File: config.mk
export PLATFORM = ihp-sg13g2
export DESIGN_NAME = pes_req_stager
export DESIGN_NICKNAME = d
export VERILOG_FILES = /design/src/rtl/pes_req_stager_pkg.sv /design/src/rtl/pes_req_chan.sv /design/src/rtl/pes_req_stager.sv
export SDC_FILE = /design/constraint.sdc
export NUM_CORES = 1
export LEC_CHECK = 0
export BUFFER_PORTS_ARGS = -buffer_cell sg13g2_buf_2
export CAP_MARGIN = 5
export CELL_PAD_IN_SITES_DETAIL_PLACEMENT = 1
export CELL_PAD_IN_SITES_GLOBAL_PLACEMENT = 2
export CORE_ASPECT_RATIO = 2
export CORE_MARGIN = 20
export CORE_UTILIZATION = 41
export CTS_CLUSTER_SIZE = 4
export DETAILED_ROUTE_END_ITERATION = 16
export PLACE_DENSITY = 0.85
export REMOVE_ABC_BUFFERS = 1
export SYNTH_ARGS = -nofsm -noshare
export SYNTH_HDL_FRONTEND = slang
export SYNTH_HIERARCHICAL = 1
export SYNTH_SLANG_ARGS = --single-unit
File: constraint.sdc
create_clock -name clk -period 1.17 [get_ports clk]
set_input_delay 0.117 -clock clk [delete_from_list [all_inputs] [get_ports clk]]
set_output_delay 0.117 -clock clk [all_outputs]
set_load 0.02 [all_outputs]
File: src/rtl/pes_req_stager_pkg.sv
// Shared defaults and types for the request stager in front of the round-robin arbiter.
// Every file in the stager imports this package.
package pes_req_stager_pkg;

  localparam int NUM_REQ_DEF   = 4;
  localparam int DEPTH_DEF     = 4;
  localparam int CNT_W_DEF     = 4;
  localparam int MAX_COUNT_DEF = 100;
  localparam int WAIT_W        = 16;

  // What the pending counter does this cycle.
  typedef enum logic [1:0] {
    OP_HOLD = 2'd0,
    OP_INC  = 2'd1,
    OP_DEC  = 2'd2
  } chan_op_e;

endpackage

File: src/rtl/pes_req_chan.sv
// One requestor channel: a saturating pending counter, a starvation wait timer,
// and sticky overflow and spurious-grant flags.
module pes_req_chan
  import pes_req_stager_pkg::*;
#(
  parameter int DEPTH     = DEPTH_DEF,
  parameter int CNT_W     = CNT_W_DEF,
  parameter int MAX_COUNT = MAX_COUNT_DEF
) (
  input  logic clk,
  input  logic rst,
  input  logic push,
  input  logic grant,
  output logic req,
  output logic full,
  output logic ovf,
  output logic spur,
  output logic starve
);

  localparam logic [CNT_W-1:0]  DEPTH_C = CNT_W'(DEPTH);
  localparam logic [WAIT_W-1:0] MAX_C   = WAIT_W'(MAX_COUNT);

  logic [CNT_W-1:0]  pend_cnt_q, pend_cnt_d;
  logic [WAIT_W-1:0] wait_cnt_q, wait_cnt_d;
  logic              ovf_q, ovf_d;
  logic              spur_q, spur_d;
  logic              empty, is_full, pop;
  chan_op_e          op;

  always_comb begin
    empty   = (pend_cnt_q == '0);
    is_full = (pend_cnt_q == DEPTH_C);
    // A grant only retires something when there is something to retire.
    pop     = grant & ~empty;

    op = OP_HOLD;
    if (push && !pop && !is_full) begin
      op = OP_INC;
    end else if (pop && !push) begin
      op = OP_DEC;
    end

    pend_cnt_d = pend_cnt_q;
    case (op)
      OP_INC:  pend_cnt_d = pend_cnt_q + CNT_W'(1);
      OP_DEC:  pend_cnt_d = pend_cnt_q - CNT_W'(1);
      default: pend_cnt_d = pend_cnt_q;
    endcase

    ovf_d  = ovf_q | (push & ~pop & is_full);
    spur_d = spur_q | (grant & empty);

    // Saturating, so starve stays asserted until the channel is served.
    wait_cnt_d = wait_cnt_q;
    if (pop || empty) begin
      wait_cnt_d = '0;
    end else if (wait_cnt_q < MAX_C) begin
      wait_cnt_d = wait_cnt_q + WAIT_W'(1);
    end
  end

  always_ff @(posedge clk or posedge rst) begin
    if (rst) begin
      pend_cnt_q <= '0;
      wait_cnt_q <= '0;
      ovf_q      <= 1'b0;
      spur_q     <= 1'b0;
    end else begin
      pend_cnt_q <= pend_cnt_d;
      wait_cnt_q <= wait_cnt_d;
      ovf_q      <= ovf_d;
      spur_q     <= spur_d;
    end
  end

  assign req    = (pend_cnt_q != '0);
  assign full   = (pend_cnt_q == DEPTH_C);
  assign ovf    = ovf_q;
  assign spur   = spur_q;
  assign starve = (wait_cnt_q >= MAX_C);

endmodule

File: src/rtl/pes_req_stager.sv
// Request stager: NUM_REQ independent channels turning push pulses into
// level requests for the arbiter, with debug flags per channel.
module pes_req_stager
  import pes_req_stager_pkg::*;
#(
  parameter int NUM_REQ   = NUM_REQ_DEF,
  parameter int DEPTH     = DEPTH_DEF,
  parameter int CNT_W     = CNT_W_DEF,
  parameter int MAX_COUNT = MAX_COUNT_DEF
) (
`ifdef USE_POWER_PINS
  inout  wire                vccd1,
  inout  wire                vssd1,
`endif
  input  logic               clk,
  input  logic               rst,
  input  logic [NUM_REQ-1:0] push,
  input  logic [NUM_REQ-1:0] grant,
  output logic [NUM_REQ-1:0] req,
  output logic [NUM_REQ-1:0] full,
  output logic [NUM_REQ-1:0] ovf,
  output logic [NUM_REQ-1:0] spur,
  output logic [NUM_REQ-1:0] starve,
  output logic [NUM_REQ-1:0] io_oeb
);

  genvar gi;
  generate
    for (gi = 0; gi < NUM_REQ; gi++) begin : gen_chan
      pes_req_chan #(
        .DEPTH     (DEPTH),
        .CNT_W     (CNT_W),
        .MAX_COUNT (MAX_COUNT)
      ) u_chan (
        .clk    (clk),
        .rst    (rst),
        .push   (push[gi]),
        .grant  (grant[gi]),
        .req    (req[gi]),
        .full   (full[gi]),
        .ovf    (ovf[gi]),
        .spur   (spur[gi]),
        .starve (starve[gi])
      );
    end
  endgenerate

  assign io_oeb = '0;

endmodule

==> results.cfg, run 1 <==
[timing]
drv_fanout = 1
fmax_mhz = 813.9
maxSlewViolCount = 0
fin_ws_ns = -0.05872
slew_headroom_pct = 89.30
worst_pin_slew_ns = 0.2683
finalCriticalPeriod_ns = 1.229
rsz0062_at_grt = yes
clock_skew_ns = 0.004314
hold_violations = 0
min_period_over_period_pct = 105.0
setup_viol = 4

[yosys]
yosys_register_bits = 88
yosys_warnings = 7
synth.yosys.seq_area_share_pct = 55.05
yosys_most_used_dff = dfrbpq_1
synth.distinct_cells = 27
synth_xor_area_share_pct = 0
postSynthCellCount = 457
synthTopCellsByCount = 88 x dfrbpq_1, 52 x and2_1, 44 x o21ai_1, 36 x nor2_1, 32 x inv_1
synth_most_common_cell = dfrbpq_1
yosys.area.top_type = dfrbpq_1
synth_area_leaders = dfrbpq_1 55%, and2_1 6.0%, o21ai_1 5.1%, nor2_1 3.3%, a21o_1 2.6%
avgSynthCellArea_um2 = 17.14
synth_compound_area_share_pct = 11.58
syn_area_um2 = 7831
yosysTopAreaCellShare_pct = 55.05
synth_mux_area_share_pct = 0.9268
synth_comb_area_leader = simple AND/OR/NAND/NOR gates
yosys.area_share.simple_pct = 28.08

[clock_tree]
cts_tree = built
clockBufferDepth = 2
numCtsBuffers = 17
insertion_delay_ns = 0.30
cts_max_level = 4
cts.sinks = 88
ctsHoldBuffers = 0
cts-root-buf = buf_8
path_clk_slew_ns = 0.03

[die]
start_util_pct = 42.52
die_w_um = 137.7
die_area_um2 = 32430
core_um2 = 18420
fp.dieH_um = 235.4
nWellTaps = 0
rows = 50
ios = 34

[routing]
drtIter0Drc = 218
via_per_inst = 6.363
drt_pass1_iterations = 4
routed_wl_um = 14440
ant_nets = 0
vias = 3544
drc_errors = 0
wl_per_cell_um = 25.92

[cells_and_area]
antenna_cells = 0
drive_gt1_share_pct = 19.57
fin_nets = 561
post-route-util_pct = 51.39
syn_to_final_growth_pct = 20.85
stdcell_area_um2 = 9464
stdcell_count = 557

[placed_design]
place_area_um2 = 8241
numPortBuffers = 29
dp_hpwl_um = 10660
dp_cells = 508
place.gp.congestion = 0.5257

[critical_path]
r2r_slack_ns = 0.02
regToRegEndpoint = gen_chan[1].u_chan/wait_cnt_q[5]$_DFFE_PP0P_
cp-end-kind = output port
arrival_ns = 1.11
worst-path-max-fanout = 2
worstSetupEndpoint = starve[2]
worst-r2r-cell-count = 6
crit_type = register to output port
cp-startpoint = gen_chan[2].u_chan/wait_cnt_q[8]$_DFFE_PP0P_
required_ns = 1.05
r2r-start = gen_chan[1].u_chan/wait_cnt_q[9]$_DFFE_PP0P_
critPathLaunchType = register

[power]
powerDensity_nw_per_um2 = 1038
cellLeakagePower_nw = 569.3
power_frac_seq_pct = 51.6
ir_drop_mv = 7.609
p_int_mw = 7.535
power_mw = 9.821
p_sw_share_pct = 23.27
power.switching_mw = 2.285
pwr-share-comb_pct = 17.9
p_clk_share_pct = 30.5

[grt]
grt_use_metal4_pct = 0
grt_use_metal2_pct = 19.31
first_global_vias = 3562
grt_pass1_wl_um = 23140
grt_start_max_net_pins = 17
grt_util_all_layers_pct = 6.328
gr-usage-metal3_pct = 7.621
antenna_found_initial = 0
grt_busiest_layer = Metal2
grt.overflow.total = 0

[min_path]
min_path_type = input port to register

[outcome]
outcome = complete, but fails checks
failed_checks = max-fanout violations, negative setup slack

[flow_run]
cap_violations = 0
==> registers in the layout, indices dropped and copies added, names as in the netlist <==
register / cells
gen_chan.u_chan/spur: 4
gen_chan.u_chan/ovf: 4
gen_chan.u_chan/wait_cnt_q: 64
gen_chan.u_chan/pend_cnt_q: 16
==> how the worst min path moves through the flow <==
stage,from,endpoint,cells past startpoint
after global routing,push[0],gen_chan[0].u_chan/pend_cnt_q[0]$_DFFE_PP0P_,3
final,push[2],gen_chan[2].u_chan/pend_cnt_q[0]$_DFFE_PP0P_,3
after floorplan,push[0],gen_chan[0].u_chan/pend_cnt_q[0]$_DFFE_PP0P_,2
after CTS,push[2],gen_chan[2].u_chan/pend_cnt_q[0]$_DFFE_PP0P_,3
after detailed placement,gen_chan[1].u_chan/wait_cnt_q[13]$_DFFE_PP0P_,gen_chan[1].u_chan/wait_cnt_q[13]$_DFFE_PP0P_,1
after global placement,gen_chan[1].u_chan/wait_cnt_q[13]$_DFFE_PP0P_,gen_chan[1].u_chan/wait_cnt_q[13]$_DFFE_PP0P_,1
==> what timing repair did <==
item	4_1_cts	5_1_grt
setup buffers	19	11
endpoints found under the setup margin	7	26
gates resized for setup	27	27
pin swaps	8	15
cloned	0	0
==> metal layers <==
layer,share of wire [%],vias up,routed length [µm]
Metal5,0,-,0
Metal4,2.3,0,326
Metal3,35,57,5066
Metal2,63,1643,9041
Metal1,-,1844,-
==> layout make-up <==
type,count,area (µm²)
tie cells,4,29.03
fillers,1207,8952
multi-input cells,316,3319
clock buffers,17,749.3
repair buffers,92,816.5
clock inverters,8,43.55
inverters,32,174.2
flip-flops and latches,88,4333
==> cells by family after synthesis <==
family	count (synthesis)
AOI/OAI and AO/OA	88
buffers and inverters	52
DFF	88
muxes	4
other	1
and+or+nand+nor	224
==> layout by cell type (no fill, tap or decap), drive strengths merged <==
cell type and count:
tielo 4, nand2 8, a221oi 4, buf 109, or4 4, nor4 16, mux2 4, inv 40
or2 16, and2 52, nand4 12, nand2b 12, a21oi 20, a21o 16, nand3b 4, nand3 20
a22oi 4, and3 4, o21ai 44, nor2 36, or3 16, nor3 16, nor2b 8, dfrbpq 88
==> per-stage QoR <==
step                setup TNS (ns)  hold slack [ns]  setup WS [ns]
finish                     -0.1382          0.03193       -0.05872
global route               -0.5169          0.02442        -0.1449
CTS                        -0.1263          0.01261       -0.03697
detailed placement               0           0.2700        0.05000
global placement                 0           0.2639         0.1342
floorplan                        0           0.2325         0.1539
==> worst max-delay path: stages (launching register included) <==
cell	delay (ns)
dfrbpq_1	0.18
nor4_2	0.16
nand3_1	0.14
buf_2	0.11
or2_1	0.13
buf_8	0.09
==> power groups by stage <==
stage	clock network, mW	logic, mW	registers [mW]
2_1_floorplan	0	0.973	5.12
3_3_place_gp	0	1.62	5.07
3_5_place_dp	0	1.68	5.08
4_1_cts	3.05	1.71	5.06
5_1_grt	3.18	1.96	5.13
6_report	3.00	1.76	5.07
Power figures use the tool's default switching activity.
==> inputs of run 2 (changes only) <==
--- a/config.mk
+++ b/config.mk
@@ -11,10 +11,10 @@
 export CELL_PAD_IN_SITES_GLOBAL_PLACEMENT = 2
 export CORE_ASPECT_RATIO = 2
 export CORE_MARGIN = 20
-export CORE_UTILIZATION = 41
+export CORE_UTILIZATION = 37
 export CTS_CLUSTER_SIZE = 4
 export DETAILED_ROUTE_END_ITERATION = 16
-export PLACE_DENSITY = 0.85
+export PLACE_DENSITY = 0.81
 export REMOVE_ABC_BUFFERS = 1
 export SYNTH_ARGS = -nofsm -noshare
 export SYNTH_HDL_FRONTEND = slang
==> constraint.sdc (replaced) <==
create_clock -name clk -period 1.1 [get_ports clk]
set_input_delay 0.11 -clock clk [delete_from_list [all_inputs] [get_ports clk]]
set_output_delay 0.11 -clock clk [all_outputs]
set_load 0.02 [all_outputs]
==> run 2 against run 1 <==
The run still ends with max-fanout violations, negative setup slack unresolved. Clock skew up 0.0015 ns. Register-to-register slack got worse by 0.07 ns. Hold slack better by 0.00085 ns. Design area increased by 3.0%. Non-clock buffer count is 33 higher. Flip-flop and latch count did not move. Wire length grew 4.1%. Critical endpoint is now starve[0]. Largest power group unchanged.
==> results.cfg, run 2 (same netlist as run 1, synthesis figures left out) <==
[outcome]
outcome = complete, but fails checks
failed_checks = max-fanout violations, negative setup slack

[timing]
hold_violations = 0
worst_pin_slew_ns = 0.2191
finalCriticalPeriod_ns = 1.228
worst_hold_slack_ns = 0.03278
setup_viol = 10
slew_headroom_pct = 91.26
fin_ws_ns = -0.1276
clock_skew_ns = 0.005859
min_period_over_period_pct = 111.6
rsz0062_at_grt = yes
fin_setup_tns_ns = -0.5595
maxSlewViolCount = 0
fmax_mhz = 814.6
drv_fanout = 1

[critical_path]
critPathLaunchType = register
cp-end-kind = output port
worst-r2r-cell-count = 6
crit_type = register to output port
r2r_slack_ns = -0.05
r2r-start = gen_chan[0].u_chan/wait_cnt_q[9]$_DFFE_PP0P_
regToRegEndpoint = gen_chan[0].u_chan/wait_cnt_q[2]$_DFFE_PP0P_
required_ns = 0.99
arrival_ns = 1.12
worst-path-max-fanout = 2

[die]
core_um2 = 20480
die_w_um = 142.9
nWellTaps = 0
ios = 34
fp.dieH_um = 245.7
die_area_um2 = 35110
start_util_pct = 38.23
rows = 53

[cells_and_area]
syn_to_final_growth_pct = 24.54
n_fill_cell = 1399
mostFrequentLayoutCell = dfrbpq_1
drive_gt1_share_pct = 21.02
largest_reg_flops = 64
top_regs = gen_chan.u_chan/wait_cnt_q x64, gen_chan.u_chan/pend_cnt_q x16
antenna_cells = 0
largest_register = gen_chan.u_chan/wait_cnt_q
layout_common_cells = 71 x dfrbpq_1, 66 x buf_1, 52 x buf_2
fin_nets = 594

[placed_design]
place.gp.congestion = 0.4807
place_ws_ns = -0.06323
dp_hpwl_um = 10940
numPortBuffers = 29

[routing]
wl_metal3_um = 5019
drc_errors = 0
drtIter0Drc = 166
metal2Wirelength_um = 9693
vias = 3670
wl_metal4_um = 307
ant_nets = 0
via_per_inst = 6.220
drt_pass1_iterations = 4
wl_per_cell_um = 25.46
routed_wl_um = 15020

[grt]
grt_util_all_layers_pct = 6.022
grt.overflow.total = 0
grt_pass1_wl_um = 24020
antenna_found_initial = 0
first_global_vias = 3746
grt_start_max_net_pins = 17

[min_path]
min_to = gen_chan[0].u_chan/pend_cnt_q[0]$_DFFE_PP0P_
hp-start = push[0]
hold-path-cell-count = 3
min_path_type = input port to register

[clock_tree]
cts.sinks = 88
cts_max_level = 4
path_clk_slew_ns = 0.03
cts-root-buf = buf_8
clockBufferDepth = 2
numCtsBuffers = 17
cts_tree = built
insertion_delay_ns = 0.30
ctsHoldBuffers = 0

[power]
ir_drop_mv = 10.10
cellLeakagePower_nw = 675.8
powerDensity_nw_per_um2 = 1099

[flow_run]
cap_violations = 0
[run 2: how the worst max path moves through the flow]
stage	start	end	slack, ns	depth (start not counted)
final	gen_chan[0].u_chan/wait_cnt_q[9]$_DFFE_PP0P_	starve[0]	-0.13	5
after CTS	gen_chan[3].u_chan/wait_cnt_q[10]$_DFFE_PP0P_	starve[3]	-0.13	5
after global routing	gen_chan[3].u_chan/wait_cnt_q[10]$_DFFE_PP0P_	starve[3]	-0.19	5
after floorplan	gen_chan[0].u_chan/wait_cnt_q[8]$_DFFE_PP0P_	gen_chan[0].u_chan/wait_cnt_q[5]$_DFFE_PP0P_	0.08	4
after global placement	gen_chan[0].u_chan/wait_cnt_q[8]$_DFFE_PP0P_	gen_chan[0].u_chan/wait_cnt_q[5]$_DFFE_PP0P_	-0.004	4
after detailed placement	gen_chan[0].u_chan/wait_cnt_q[9]$_DFFE_PP0P_	gen_chan[0].u_chan/wait_cnt_q[5]$_DFFE_PP0P_	-0.06	4
[run 2: metal layers]
metal | vias to the layer above | part of all wire [%] | track usage [%]
Metal3 | 55 | 33 | 7.407
Metal4 | 0 | 2.0 | 0.03851
Metal5 | - | 0 | 0
Metal1 | 1914 | - | -
Metal2 | 1701 | 65 | 17.68
[run 2: area by class of cell]
type	instances	area (µm²)	share of cell area, %
inverters	32	174.2	1.786
clock inverters	8	43.55	0.4465
tie cells	4	29.03	0.2977
clock buffers	17	749.3	7.684
repair buffers	125	1107	11.35
multi-input cells	316	3308	33.92
flip-flops and latches	88	4342	44.52
[run 2: what timing repair did]
action,in CTS,in global routing
setup buffers,22,38
setup endpoints to repair,16,34
pin swaps,15,25
resized for setup,38,29
[run 2: power by group]
group	internal (mW)	switching, mW	total [mW]
sequential	5.03	0.356	5.38
combinational	0.976	1.15	2.13
clock	2.20	1.01	3.21
[run 2: through the flow]
step / util (%) / std cells / power, mW / area, µm²
floorplan: - / 440 / 6.481 / 7693
global placement: 40.41 / 512 / 7.120 / 8277
detailed placement: 40.41 / 512 / 7.218 / 8277
CTS: 45.85 / 558 / 10.55 / 9391
global route: 47.61 / 590 / 11.20 / 9752
finish: 47.61 / 590 / 10.72 / 9752
[run 2: critical path, stage by stage (launching register included)]
cell and delay (ns):
dfrbpq_1 0.19, nor4_2 0.17, nand3_1 0.15, buf_2 0.11
or2_1 0.12, buf_8 0.08
